$ cat config.mk
export PLATFORM = asap7
export DESIGN_NAME = io_request_arbiter
export DESIGN_NICKNAME = d
export VERILOG_FILES = /design/src/rtl/io_request_arbiter.sv
export SDC_FILE = /design/constraint.sdc
export NUM_CORES = 1
export LEC_CHECK = 0
export BUFFER_PORTS_ARGS = -buffer_cell BUFx2_ASAP7_75t_R
export CORE_ASPECT_RATIO = 0.75
export CORE_UTILIZATION = 39
export CORNER = WC
export DETAILED_ROUTE_END_ITERATION = 8
export PLACE_DENSITY = 0.73
export SLEW_MARGIN = 20
export SYNTH_ARGS = -nofsm -noshare
export SYNTH_HDL_FRONTEND = slang
export SYNTH_SLANG_ARGS = --single-unit
$ cat constraint.sdc
# times in ps, capacitances in fF
create_clock -name clk -period 1435 [get_ports clk]
set_clock_uncertainty 15 [all_clocks]
set_input_delay 287 -clock clk [delete_from_list [all_inputs] [get_ports clk]]
set_output_delay 287 -clock clk [all_outputs]
set_load 0.5 [all_outputs]
$ cat src/rtl/io_request_arbiter.sv
// Round-robin arbiter sharing the non-cached I/O bus between cores.
// One transaction in flight: accept, issue strobe, optional read wait, respond.
module io_request_arbiter #(
   parameter int unsigned NUM_REQUESTERS   = 4,
   parameter int unsigned THREAD_IDX_WIDTH = 2
) (
   input  logic                                         clk,
   input  logic                                         reset_n,
   input  logic [NUM_REQUESTERS-1:0]                    req_valid,
   input  logic [NUM_REQUESTERS-1:0]                    req_is_store,
   input  logic [NUM_REQUESTERS*THREAD_IDX_WIDTH-1:0]   req_thread_idx,
   input  logic [NUM_REQUESTERS*32-1:0]                 req_address,
   input  logic [NUM_REQUESTERS*32-1:0]                 req_value,
   output logic [NUM_REQUESTERS-1:0]                    req_ready,
   output logic                                         rsp_valid,
   output logic [3:0]                                   rsp_core,
   output logic [THREAD_IDX_WIDTH-1:0]                  rsp_thread_idx,
   output logic [31:0]                                  rsp_read_value,
   output logic                                         io_write_en,
   output logic                                         io_read_en,
   output logic [31:0]                                  io_address,
   output logic [31:0]                                  io_write_data,
   input  logic [31:0]                                  io_read_data
);

   localparam int unsigned GrantWidth = (NUM_REQUESTERS > 1) ? $clog2(NUM_REQUESTERS) : 1;

   typedef enum logic [1:0] {StIdle, StIssue, StReadWait, StRespond} state_e;

   state_e                        state_q, state_d;
   logic [GrantWidth-1:0]         last_grant_q, grant_q, grant_idx;
   logic                          grant_found, accept;
   int unsigned                   scan_idx;
   logic                          is_store_q;
   logic [THREAD_IDX_WIDTH-1:0]   thread_q;
   logic [31:0]                   address_q, value_q, read_data_q;

   // Scan upward from the requester after the last grant, wrapping once.
   always_comb begin
      grant_idx   = '0;
      grant_found = 1'b0;
      scan_idx    = 0;
      for (int unsigned k = 0; k < NUM_REQUESTERS; k++) begin
         scan_idx = int'(last_grant_q) + 1 + k;
         if (scan_idx >= NUM_REQUESTERS) scan_idx = scan_idx - NUM_REQUESTERS;
         if (!grant_found && req_valid[scan_idx]) begin
            grant_found = 1'b1;
            grant_idx   = GrantWidth'(scan_idx);
         end
      end
   end

   assign accept = (state_q == StIdle) && grant_found && reset_n;

   always_ff @(posedge clk or negedge reset_n) begin
      if (!reset_n) state_q <= StIdle;
      else          state_q <= state_d;
   end

   always_comb begin
      state_d = state_q;
      case (state_q)
         StIdle:     if (accept) state_d = StIssue;
         StIssue:    state_d = is_store_q ? StRespond : StReadWait;
         StReadWait: state_d = StRespond;
         StRespond:  state_d = StIdle;
         default:    state_d = StIdle;
      endcase
   end

   always_ff @(posedge clk or negedge reset_n) begin
      if (!reset_n) begin
         last_grant_q <= GrantWidth'(NUM_REQUESTERS - 1);
         grant_q      <= '0;
         is_store_q   <= 1'b0;
         thread_q     <= '0;
         address_q    <= '0;
         value_q      <= '0;
         read_data_q  <= '0;
      end else begin
         if (accept) begin
            last_grant_q <= grant_idx;
            grant_q      <= grant_idx;
            is_store_q   <= req_is_store[grant_idx];
            thread_q     <= req_thread_idx[grant_idx*THREAD_IDX_WIDTH +: THREAD_IDX_WIDTH];
            address_q    <= req_address[grant_idx*32 +: 32];
            value_q      <= req_value[grant_idx*32 +: 32];
         end
         if (state_q == StReadWait) read_data_q <= io_read_data;
      end
   end

   always_comb begin
      req_ready = '0;
      if (accept) req_ready[grant_idx] = 1'b1;
      io_write_en    = (state_q == StIssue) && is_store_q;
      io_read_en     = (state_q == StIssue) && !is_store_q;
      // Address and data simply hold the latched request outside ISSUE.
      io_address     = address_q;
      io_write_data  = value_q;
      rsp_valid      = (state_q == StRespond);
      rsp_core       = rsp_valid ? 4'(grant_q) : 4'd0;
      rsp_thread_idx = rsp_valid ? thread_q : '0;
      rsp_read_value = (rsp_valid && !is_store_q) ? read_data_q : 32'd0;
   end

endmodule

$ cat asap7_excerpts/config.mk
# Excerpt of asap7/config.mk
# A value set with ?= is a default, which the design's own settings replace.
export DONT_USE_CELLS          = *x1p*_ASAP7* *xp*_ASAP7*
export DONT_USE_CELLS          += SDF* ICG*
export IO_PLACER_H             ?= M4
export IO_PLACER_V             ?= M5
export PLACE_DENSITY ?= 0.60
export MIN_ROUTING_LAYER       ?= M2
export MIN_CLK_ROUTING_LAYER   ?= M4
export MAX_ROUTING_LAYER       ?= M7
$ cat asap7_excerpts/tech.lef
# Excerpt of asap7/lef/asap7_tech_1x_201209.lef
LAYER M1
  TYPE ROUTING ;
  DIRECTION VERTICAL ;
  PITCH 0.036 ;
  WIDTH 0.018 ;
END M1
LAYER M2
  TYPE ROUTING ;
  DIRECTION HORIZONTAL ;
  WIDTH 0.018 ;
  PITCH 0.045 0.036 ;
END M2
LAYER M3
  TYPE ROUTING ;
  DIRECTION VERTICAL ;
  PITCH 0.036 ;
  WIDTH 0.018 ;
END M3
LAYER M4
  TYPE ROUTING ;
  DIRECTION HORIZONTAL ;
  PITCH 0.048 ;
  WIDTH 0.024 ;
END M4
LAYER M5
  TYPE ROUTING ;
  DIRECTION VERTICAL ;
  PITCH 0.048 ;
  WIDTH 0.024 ;
END M5
LAYER M6
  TYPE ROUTING ;
  DIRECTION HORIZONTAL ;
  PITCH 0.064 ;
  WIDTH 0.032 ;
END M6
LAYER M7
  TYPE ROUTING ;
  DIRECTION VERTICAL ;
  PITCH 0.064 ;
  WIDTH 0.032 ;
  TYPE ROUTING ;
  DIRECTION VERTICAL ;
END M7
# Excerpt of asap7/lef/asap7sc7p5t_28_R_1x_220121a.lef
SITE asap7sc7p5t
  CLASS CORE ;
  SIZE 0.054 BY 0.270 ;
END asap7sc7p5t
$ cat asap7_excerpts/setRC.tcl
# Excerpt of asap7/setRC.tcl
# Resistance in kohm and capacitance in fF, per um of wire. Final timing uses extracted values instead.
set_layer_rc -layer M2 -resistance 4.62311E-02 -capacitance 1.84542E-01
set_layer_rc -layer M3 -resistance 3.63251E-02 -capacitance 1.53955E-01
set_layer_rc -layer M4 -resistance 2.03083E-02 -capacitance 1.89434E-01
set_layer_rc -layer M5 -resistance 1.93005E-02 -capacitance 1.71593E-01
set_layer_rc -layer M6 -resistance 1.18619E-02 -capacitance 1.76146E-01
set_layer_rc -layer M7 -resistance 1.25311E-02 -capacitance 1.47030E-01
set_wire_rc -signal -resistance 3.23151E-02 -capacitance 1.73323E-01
set_wire_rc -clock -resistance 5.13971E-02 -capacitance 1.44549E-01
$ cat asap7_excerpts/cells.lib
/* An excerpt, not the whole library; the values are those that the flow read. Cells: for some kinds
   of gate, the type with the most total area after synthesis of the first run. Some cells of the
   worst setup path after layout of the first run are included. Delay tables are given for some arcs
   of that path. Where several tables fit an arc's edges, the slowest sets its delay; tables that
   set no delay on this path are left out. Units and nominal conditions, the same in each file, are
   given once. Everything else is left out. */
/* asap7/lib/NLDM/asap7sc7p5t_AO_RVT_SS_nldm_211120.lib.gz */
library (asap7sc7p5t_AO_RVT_SS_nldm_211120) {
  delay_model : table_lookup;
  capacitive_load_unit (1,ff);
  leakage_power_unit : "1pW";
  time_unit : "1ps";
  voltage_unit : "1V";
  nom_temperature : 100;
  nom_voltage : 0.63;
  operating_conditions (PVT_0P63V_100C) {
    process : 1;
    temperature : 100;
    voltage : 0.63;
  }
  cell (AO221x1_ASAP7_75t_R) {
    area : 0.1458;
    leakage_power () {
      value : 1552.65;
    }
    pin (Y) {
      direction : output;
      function : "(A1 * A2) + (B1 * B2) + (C)";
      max_capacitance : 46.08;
    }
    pin (A1) {
      direction : input;
      capacitance : 0.437155;
    }
    pin (A2) {
      direction : input;
      capacitance : 0.404668;
    }
    pin (B1) {
      direction : input;
      capacitance : 0.483656;
    }
    pin (B2) {
      direction : input;
      capacitance : 0.451061;
    }
    pin (C) {
      direction : input;
      capacitance : 0.447895;
    }
  }
}
/* asap7/lib/NLDM/asap7sc7p5t_INVBUF_RVT_SS_nldm_220122.lib.gz */
library (asap7sc7p5t_INVBUF_RVT_SS_nldm_211120) {
  lu_table_template (delay_template_7x7_x1) {
    variable_1 : input_net_transition;
    variable_2 : total_output_net_capacitance;
  }
  cell (BUFx5_ASAP7_75t_R) {
    area : 0.11664;
    pin (Y) {
      direction : output;
      function : "A";
      max_capacitance : 184.32;
      timing () {
        related_pin : "A";
        timing_sense : positive_unate;
        timing_type : combinational;
        cell_rise (delay_template_7x7_x1) {
          index_1 ("5, 10, 20, 40, 80, 160, 320");
          index_2 ("2.88, 5.76, 11.52, 23.04, 46.08, 92.16, 184.32");
          values ( \
            "28.4303, 33.251, 41.5896, 56.9853, 86.9638, 146.512, 265.344", \
            "30.1828, 34.9991, 43.3226, 58.7271, 88.7125, 148.28, 267.096", \
            "34.0403, 38.8452, 46.9671, 62.3633, 92.3516, 151.897, 270.726", \
            "41.3653, 46.1307, 54.3729, 69.5564, 99.6593, 159.125, 277.988", \
            "53.5547, 58.4828, 66.8508, 82.1981, 112.096, 171.504, 290.348", \
            "70.3586, 75.7065, 84.4135, 99.8449, 129.812, 189.369, 308.003", \
            "92.9818, 99.1185, 108.501, 124.484, 154.519, 213.86, 332.492" \
          );
        }
      }
    }
    pin (A) {
      direction : input;
      capacitance : 0.587514;
    }
  }
}
/* asap7/lib/NLDM/asap7sc7p5t_OA_RVT_SS_nldm_211120.lib.gz */
library (asap7sc7p5t_OA_RVT_SS_nldm_211120) {
  lu_table_template (delay_template_7x7_x1) {
    variable_1 : input_net_transition;
    variable_2 : total_output_net_capacitance;
  }
  cell (OA21x2_ASAP7_75t_R) {
    area : 0.10206;
    pin (Y) {
      direction : output;
      function : "(A1 * B) + (A2 * B)";
      max_capacitance : 92.16;
      timing () {
        related_pin : "B";
        timing_sense : positive_unate;
        timing_type : combinational;
        when : "(A1 * !A2)";
        cell_rise (delay_template_7x7_x1) {
          index_1 ("5, 10, 20, 40, 80, 160, 320");
          index_2 ("1.44, 2.88, 5.76, 11.52, 23.04, 46.08, 92.16");
          values ( \
            "31.3748, 37.1879, 47.3201, 66.2706, 103.404, 177.302, 324.842", \
            "32.7354, 38.5181, 48.6489, 67.6206, 104.745, 178.646, 326.18", \
            "35.238, 41.0318, 51.1656, 70.1338, 107.277, 181.18, 328.713", \
            "40.1875, 45.9779, 56.11, 75.0625, 112.223, 186.125, 333.661", \
            "48.4416, 54.4008, 64.7197, 83.7389, 120.904, 194.813, 342.381", \
            "60.4605, 66.692, 77.1917, 96.3661, 133.995, 207.638, 355.171", \
            "77.876, 84.6309, 95.6108, 115.022, 152.373, 226.569, 374.313" \
          );
        }
      }
    }
    pin (A1) {
      direction : input;
      capacitance : 0.513005;
    }
    pin (A2) {
      direction : input;
      capacitance : 0.542924;
    }
    pin (B) {
      direction : input;
      capacitance : 0.531608;
    }
  }
}
/* asap7/lib/NLDM/asap7sc7p5t_SEQ_RVT_SS_nldm_220123.lib */
library (asap7sc7p5t_SEQ_RVT_SS_nldm_220123) {
  cell (DFFASRHQNx1_ASAP7_75t_R) {
    area : 0.37908;
    leakage_power () {
      value : 4004.39;
    }
    pin (QN) {
      direction : output;
      function : "IQN";
      max_capacitance : 46.08;
    }
    pin (CLK) {
      direction : input;
      capacitance : 0.433982;
    }
    pin (D) {
      direction : input;
      capacitance : 0.527811;
    }
    pin (RESETN) {
      direction : input;
      capacitance : 0.704025;
    }
    pin (SETN) {
      direction : input;
      capacitance : 1.02641;
    }
    ff (IQN,IQNN) {
      clear : "!SETN";
      clocked_on : "CLK";
      next_state : "!D";
      preset : "!RESETN";
    }
  }
}
/* asap7/lib/NLDM/asap7sc7p5t_SIMPLE_RVT_SS_nldm_211120.lib.gz */
library (asap7sc7p5t_SIMPLE_RVT_SS_nldm_211120) {
  cell (NOR2x1_ASAP7_75t_R) {
    area : 0.08748;
    leakage_power () {
      value : 1352.53;
    }
    pin (Y) {
      direction : output;
      function : "(!A * !B)";
      max_capacitance : 46.08;
    }
    pin (A) {
      direction : input;
      capacitance : 0.940205;
    }
    pin (B) {
      direction : input;
      capacitance : 0.955654;
    }
  }
}
[Cells and area after synthesis of the first run, for the excerpt's cell types]
Instances and area
  DFFASRHQNx1: number 105, area 39.803 um^2
  AO221x1: number 69, area 10.060 um^2
  NOR2x1: number 100, area 8.748 um^2
  OA21x2: number 2, area 0.204 um^2
  other types (21): number 363, area 31.216 um^2
  all cells: number 639, area 90.032 um^2

[Worst setup path after layout of the first run, arc by arc]
Loads are pin plus wire capacitance. Wire resistance can move a delay away from a plain table lookup.
Start of the path
  path kind: input-to-output
  input arrival: 287.0 ps
Arc by arc
  BUFx5: pins A to Y, transitions rise to rise, input wire delay 0.1 ps, input slew 0.4 ps, load capacitance 48.94 fF, cell delay 76.1 ps
  AND3x1: pins A to Y, transitions rise to rise, input wire delay 10.2 ps, input slew 167.1 ps, load capacitance 1.29 fF, cell delay 69.9 ps
  OA21x2: pins B to Y, transitions rise to rise, input wire delay 0.1 ps, input slew 31.3 ps, load capacitance 22.45 fF, cell delay 105.5 ps
  AND2x2: pins B to Y, transitions rise to rise, input wire delay 0.4 ps, input slew 176.5 ps, load capacitance 19.74 fF, cell delay 120.3 ps
  BUFx2: pins A to Y, transitions rise to rise, input wire delay 9.4 ps, input slew 161.8 ps, load capacitance 0.80 fF, cell delay 58.6 ps
At the end point
  data arrival time: 737.7 ps
  data required time: 1133.0 ps
  slack: 395.3 ps

==> flow_summary_export.csv, run 1 <==
group,metric,value,unit
routing,wirelength,2830,um
power_and_ir_drop,powerDensity,2980,nW/um2
grt,grt_start_max_net_pins,57,
routing,wl_m3,1130,um
layout,final_common_cell,"BUFx2",
routing,avgRoutedWirePerCell,2.31,um
layout,post-route-cell-area,126,um2
logic_synthesis,synth-seq-cells,105,
logic_synthesis,synth_top_area_cell,"DFFASRHQNx1",
timing,timing.setup.tns,0,ps
layout,insertedDiodeCount,0,
timing,finalMaxSlewViolations,0,
routing,drt.antenna.violating_nets,0,
grt,grt_pass1_vias,8022,
clock_network,clk_latency,99,ps
clock_network,path_clk_slew,44,ps
layout,regArea,39.8,um2
timing,grt_setup_unrepaired,"no",
logic_synthesis,netlist-cell-type-count,25,
die,chipHeight,15.2,um
die,core_area,227,um2
place,routabilityCongestion,0.587,
clock_network,cts_tree,"done",
layout,utilization,55.5,%
grt,grt_overflow,0,
logic_synthesis,synth_area,90.0,um2
timing,post-route-min-period,1040,ps
critical_path,start_kind,"input pin",
clock_network,cts_sinks,105,
routing,routed-wl-m4,497,um
run_status,status,"finished, final reports clean",
timing,finalHoldViolations,0,
routing,m2_length,909,um
die,rows,48,
place,hpwlAfterDp,2260,um
grt,grt_pass1_wl,4240,um
critical_path,worstPathArrival,738,ps
power_and_ir_drop,p_leak,1230,nW
routing,route.vias.total,8381,
timing,post-route-period-util,72.5,%
timing,max_freq,962,MHz
die,die_w,19.5,um
power_and_ir_drop,irDropWorstVdd,0.905,mV
clock_network,root_buffer,"BUFx4",
clock_network,cts_setup_buffers,0,
layout,multi_input_area,42.8,um2
logic_synthesis,avgSynthCellArea,0.141,um2
timing,setup_violations,0,
layout,instances_no_fill,1226,
logic_synthesis,synth.area.top_cells,"DFFASRHQNx1 (44%), AO221x1 (11%), AO21x1 (10%), NOR2x1 (9.7%), AND2x2 (7.4%)",
critical_path,crit_fanout,56,
place,placed_cell_area,124,um2
clock_network,post_cts_resized,0,
clock_network,cts_buffers,9,
timing,max-slew-margin-rel,30.7,%
logic_synthesis,ys_warn_count,1,
routing,drt-pass1-iter-count,4,
critical_path,path_class,"in2out",
die,die_area,296,um2
logic_synthesis,synth_top_area_share,44.2,%
place,place_inst,1210,
job,drv_cap,0,
layout,nNetsFinal,1431,
die,start_util,39.7,%
layout,nFillCells,1280,
routing,drt-initial-drc-count,335,
min_path,hp-class,"reg2reg",
logic_synthesis,synth-seq-area-share,44.2,%
die,boundaryPins,415,
routing,viasPerCell,6.84,
logic_synthesis,synthCells,639,
routing,drc,0,
place,port_buffers,412,
layout,layout-drive-gt1-share,49.3,%
critical_path,end_kind,"output port",
clock_network,hold_buffers,0,
grt,grt.total_usage,11.4,%
critical_path,required,1133,ps
clock_network,htreeDepth,3,
clock_network,clock_path_buffers,2,
layout,mostFrequentLayoutCells,"BUFx2 (420), DFFASRHQNx1 (105), TIEHIx1 (105)",
timing,worstMarginPinSlew,222,ps
power_and_ir_drop,power,0.000375,W
layout,synthToLayoutAreaGrowth,39.8,%
metal layers:
| metal | vias up | part of all wire, % | global-route usage [%] |
|---|---|---|---|
| M1 | 3121 | - | - |
| M2 | 4185 | 32 | 23.6 |
| M3 | 838 | 40 | 19.2 |
| M4 | 237 | 18 | 7.61 |
| M5 | 0 | 10 | 6.63 |
| M6 | 0 | 0 | 0 |
| M7 | - | 0 | 0 |
critical path: stages:
cell    delay (ps)
BUFx5           76
AND3x1          70
OA21x2         105
AND2x2         120
BUFx2           59
through the flow:
step           hold slack (ps)  setup WS, ps
2_1_floorplan             69.3           584
3_3_place_gp              71.6           383
3_5_place_dp              73.4           387
4_1_cts                   72.6           386
5_1_grt                   75.9           359
6_report                  71.9           395
Yosys cell counts:
master       number
BUFx2            48
OR4x1             1
NAND3x1           1
BUFx6f            2
NOR2x1          100
AND2x4            1
OR2x2             2
NOR3x1            1
DFFASRHQNx1     105
AO32x1            1
INVx1            75
OA21x2            2
AO21x1          105
TIEHIx1           1
XOR2x2            1
AO221x1          69
OA211x2           2
NAND2x1           1
AND2x2           76
OAI22x1           1
BUFx3             3
AO222x2          33
TIELOx1           1
AOI21x1           3
AND3x1            4
path summary, 6_finish.rpt:
path	from	end	slack, ps	cells after the start
worst max-delay path	reset_n	req_ready[1]	395	5
worst min-delay path	grant_q[0]	grant_q[0]	72	1
worst max register to register	state_q[0]	io_write_data[7]	757	7
worst min register to register	grant_q[0]	grant_q[0]	72	1
max in group asynchronous	reset_n	last_grant_q[0]	967	2
min in group asynchronous	reset_n	read_data_q[15]	184	1
cells by family (layout without fill, tap and decap cells):
kind of cell              after synthesis  count (layout)  share of synthesized area (%)
DFF                                   105             105                           44.2
other                                   2             107                         0.0972
and+or+nand+nor                       187             187                           18.4
buffers and inverters                 128             514                           8.15
xor gates and xnor gates                1               1                          0.178
AOI/OAI and AO/OA                     216             216                           29.0
layout make-up:
class / instances / share of cell area, %
Multi-Input combinational cell: 404 / 34.0
Inverter: 75 / 2.61
Tie cell: 107 / 3.72
Clock inverter: 6 / 0.417
Clock buffer: 10 / 0.788
Tap cell: 96 / 2.22
Sequential cell: 105 / 31.6
Timing Repair Buffer: 423 / 24.6
flip-flops by register name, summed over array words and instances, names as in the netlist:
signal	flops
io_address	32
io_write_data	32
read_data_q	32
grant_q	2
last_grant_q	2
state_q	2
thread_q	2
is_store_q	1
power breakdown:
part	switching, W	internal, W	leakage, nW	total, W
Sequential	0.0000215	0.000113	240	0.000134
Combinational	0.0000913	0.000113	969	0.000206
Clock	0.0000232	0.0000112	24.3	0.0000345
No activity file was read; power rests on OpenSTA's default activity.
==> run 2, diff against run 1 <==
Settings changed: ABC_AREA from default to 1, PLACE_DENSITY 0.73 to 0.68.
Clock period 1435 ps to 1031 ps, I/O delays scaled along.
==> run 2 against run 1 <==
- global-route usage fell by 0.67 points
- die area is 43% higher
- core utilization is 4.9 points lower
- first-iteration DRC count shrank 40%
- cell count up 42%
- via count up 39%
- non-clock buffer count grew 20
- critical path depth is 6 higher
- synthesized area up 50%
- worst setup slack worse by 310 ps
- synthesized cell count up 80%
- worst hold slack gained 15 ps
- critical endpoint unchanged
- highest routed layer is now M6
==> flow_summary_export.csv, run 2 <==
group,metric,value,unit
run_status,status,"finished, final reports clean",
timing,setup_violations,0,
timing,worstMarginPinSlew,240,ps
grt,grt_start_max_net_pins,87,
timing,post-route-min-period,950,ps
min_path,hold_depth,2,
critical_path,crit_fanout,18,
layout,nFillCells,1868,
logic_synthesis,synth.area.top_cells,"DFFASRHQNx1 (30%), AOI21x1 (15%), NAND3x1 (8.1%), NAND2x1 (7.1%), INVx1 (7.0%)",
critical_path,r2r-start,"last_grant_q[0]",
critical_path,r2r_end,"io_address[16]",
timing,timing.setup.tns,0,ps
layout,layout-drive-gt1-share,35.5,%
clock_network,root_buffer,"BUFx8",
critical_path,critical-path-top-delay-family,"buffers and inverters",
layout,insertedDiodeCount,0,
critical_path,worstRegToRegCells,12,
critical_path,max_stage_delay,163,ps
min_path,hp-class,"reg2reg",
die,boundaryPins,415,
critical_path,worst-r2r-setup-slack,146,ps
job,drv_cap,0,
layout,mostFrequentLayoutCells,"BUFx2 (417), INVx1 (215), AOI21x1 (175)",
clock_network,htreeDepth,3,
routing,drc,0,
logic_synthesis,ys_warn_count,1,
critical_path,crit_buf_inv,4,
layout,nNetsFinal,1926,
timing,max_freq,1050,MHz
timing,max-slew-margin-rel,25.1,%
critical_path,path_common_cell,"AOI21x1",
logic_synthesis,synth-seq-area-share,29.5,%
clock_network,clk_latency,82,ps
grt,grt_overflow,0,
layout,multi_input_area,77.5,um2
clock_network,cts_buffers,9,
clock_network,clock_path_buffers,2,
logic_synthesis,synth_commonest_cells,"INVx1 (215), AOI21x1 (175), NAND2x1 (110), DFFASRHQNx1 (105)",
die,die_area,425,um2
clock_network,post_cts_resized,0,
routing,route.vias.total,11700,
die,start_util,39.5,%
min_path,min_from,"io_write_data[24]",
timing,post-route-period-util,92.2,%
clock_network,cts_setup_buffers,0,
routing,avgRoutedWirePerCell,2.20,um
timing,finalMaxSlewViolations,0,
grt,grt_pass1_wl,5840,um
logic_synthesis,synth-seq-cells,105,
die,chipHeight,18.1,um
grt,grt_pass1_vias,11200,
critical_path,end_kind,"output port",
logic_synthesis,synthCells,1152,
logic_synthesis,synth_most_common_cell,"INVx1",
place,dpl_worst_slack,156,ps
place,port_buffers,412,
place,hpwlAfterDp,2950,um
routing,viasPerCell,6.68,
logic_synthesis,synth_top_area_cell,"DFFASRHQNx1",
critical_path,crit_chain,"INVx1, NAND2x1, AOI21x1, NOR2x1, INVx2, NOR3x1, AOI21x1, NAND2x2, INVx3, AND3x1, BUFx2",
timing,finalHoldViolations,0,
place,routabilityCongestion,0.574,
logic_synthesis,synth_area,135,um2
critical_path,cpMaxStageDelayCell,"DFFASRHQNx1",
timing,grt_setup_unrepaired,"no",
routing,routed-wl-m4,488,um
min_path,hold_end,"io_write_data[24]",
timing,fin_ws,80.6,ps
clock_network,hold_buffers,0,
logic_synthesis,postSynth.asyncResetShare,100,%
clock_network,path_clk_slew,31,ps
logic_synthesis,synthFlopType,"DFFASRHQNx1",
routing,drt-initial-drc-count,201,
logic_synthesis,avgSynthCellArea,0.117,um2
clock_network,cts_sinks,105,
critical_path,worstPathArrival,729,ps
die,core_area,342,um2
routing,drt-pass1-iter-count,3,
layout,synthToLayoutAreaGrowth,28.2,%
layout,regArea,39.8,um2
die,rows,59,
clock_network,cts_tree,"done",
routing,wirelength,3830,um
grt,grt.total_usage,10.7,%
logic_synthesis,netlist-cell-type-count,27,
routing,wl_m3,1650,um
routing,drt.antenna.violating_nets,0,
routing,m2_length,1360,um
critical_path,path_class,"reg2out",
critical_path,required,810,ps
layout,final_common_cell,"BUFx2",
die,die_w,23.5,um
logic_synthesis,synth_top_area_share,29.5,%
critical_path,start_kind,"register",
==> run 2: logic make-up after synthesis <==
group	synth area share [%]
AO/OA/AOI/OAI	29.1
flip-flops	29.5
buffers and inverters	12.9
XOR/XNOR	0.238
AND/OR/NAND/NOR	28.2
other	0.0649
==> run 2: per-stage QoR <==
| step | instance area [um2] | util (%) | instances | hold slack, ps |
|---|---|---|---|---|
| after global routing | 173 | 50.6 | 1743 | 89.7 |
| after detailed placement | 167 | 49.0 | 1716 | 87.4 |
| after global placement | 167 | 49.0 | 1716 | 86.7 |
| after CTS | 170 | 49.8 | 1732 | 87.5 |
| final | 173 | 50.6 | 1743 | 86.4 |
| after floorplan | 139 | - | 1257 | 84.1 |
==> run 2: layout make-up <==
class | instances | area share [%]
multi-input combinational | 735 | 44.9
sequential | 105 | 23.0
timing repair buffer | 443 | 20.1
inverter | 219 | 5.62
tie | 107 | 2.71
tap | 118 | 1.99
clock buffer | 10 | 1.03
clock inverter | 6 | 0.582
==> run 2: metal layers <==
| metal | track usage (%) | share of wire [%] | up-vias |
|---|---|---|---|
| M1 | - | - | 4475 |
| M4 | 5.24 | 13 | 300 |
| M7 | 0 | 0 | - |
| M2 | 24.0 | 36 | 6055 |
| M3 | 19.1 | 43 | 814 |
| M5 | 4.99 | 8.5 | 6 |
| M6 | 0.0429 | 0.026 | 0 |
==> run 2: worst max path at each step <==
stage / slack [ps] / from / depth (start not counted) / to
2_1_floorplan: 262 / req_valid[3] / 10 / req_ready[3]
3_3_place_gp: 173 / last_grant_q[0] / 11 / io_address[12]
3_5_place_dp: 156 / last_grant_q[0] / 11 / io_address[16]
4_1_cts: 80 / last_grant_q[0] / 11 / req_ready[1]
5_1_grt: 49 / last_grant_q[0] / 11 / req_ready[0]
6_report: 81 / last_grant_q[0] / 11 / req_ready[1]
==> run 2: tightest hold or removal path: cells and delay by family, from the launching register on <==
kind / cells / cell delay (ps)
simple gates: 1 / 32
flops: 1 / 85
compound gates: 1 / 11
Power of run 2 is not shown: default switching activity piles up to over one toggle a cycle in this logic, so the estimate is an artifact.
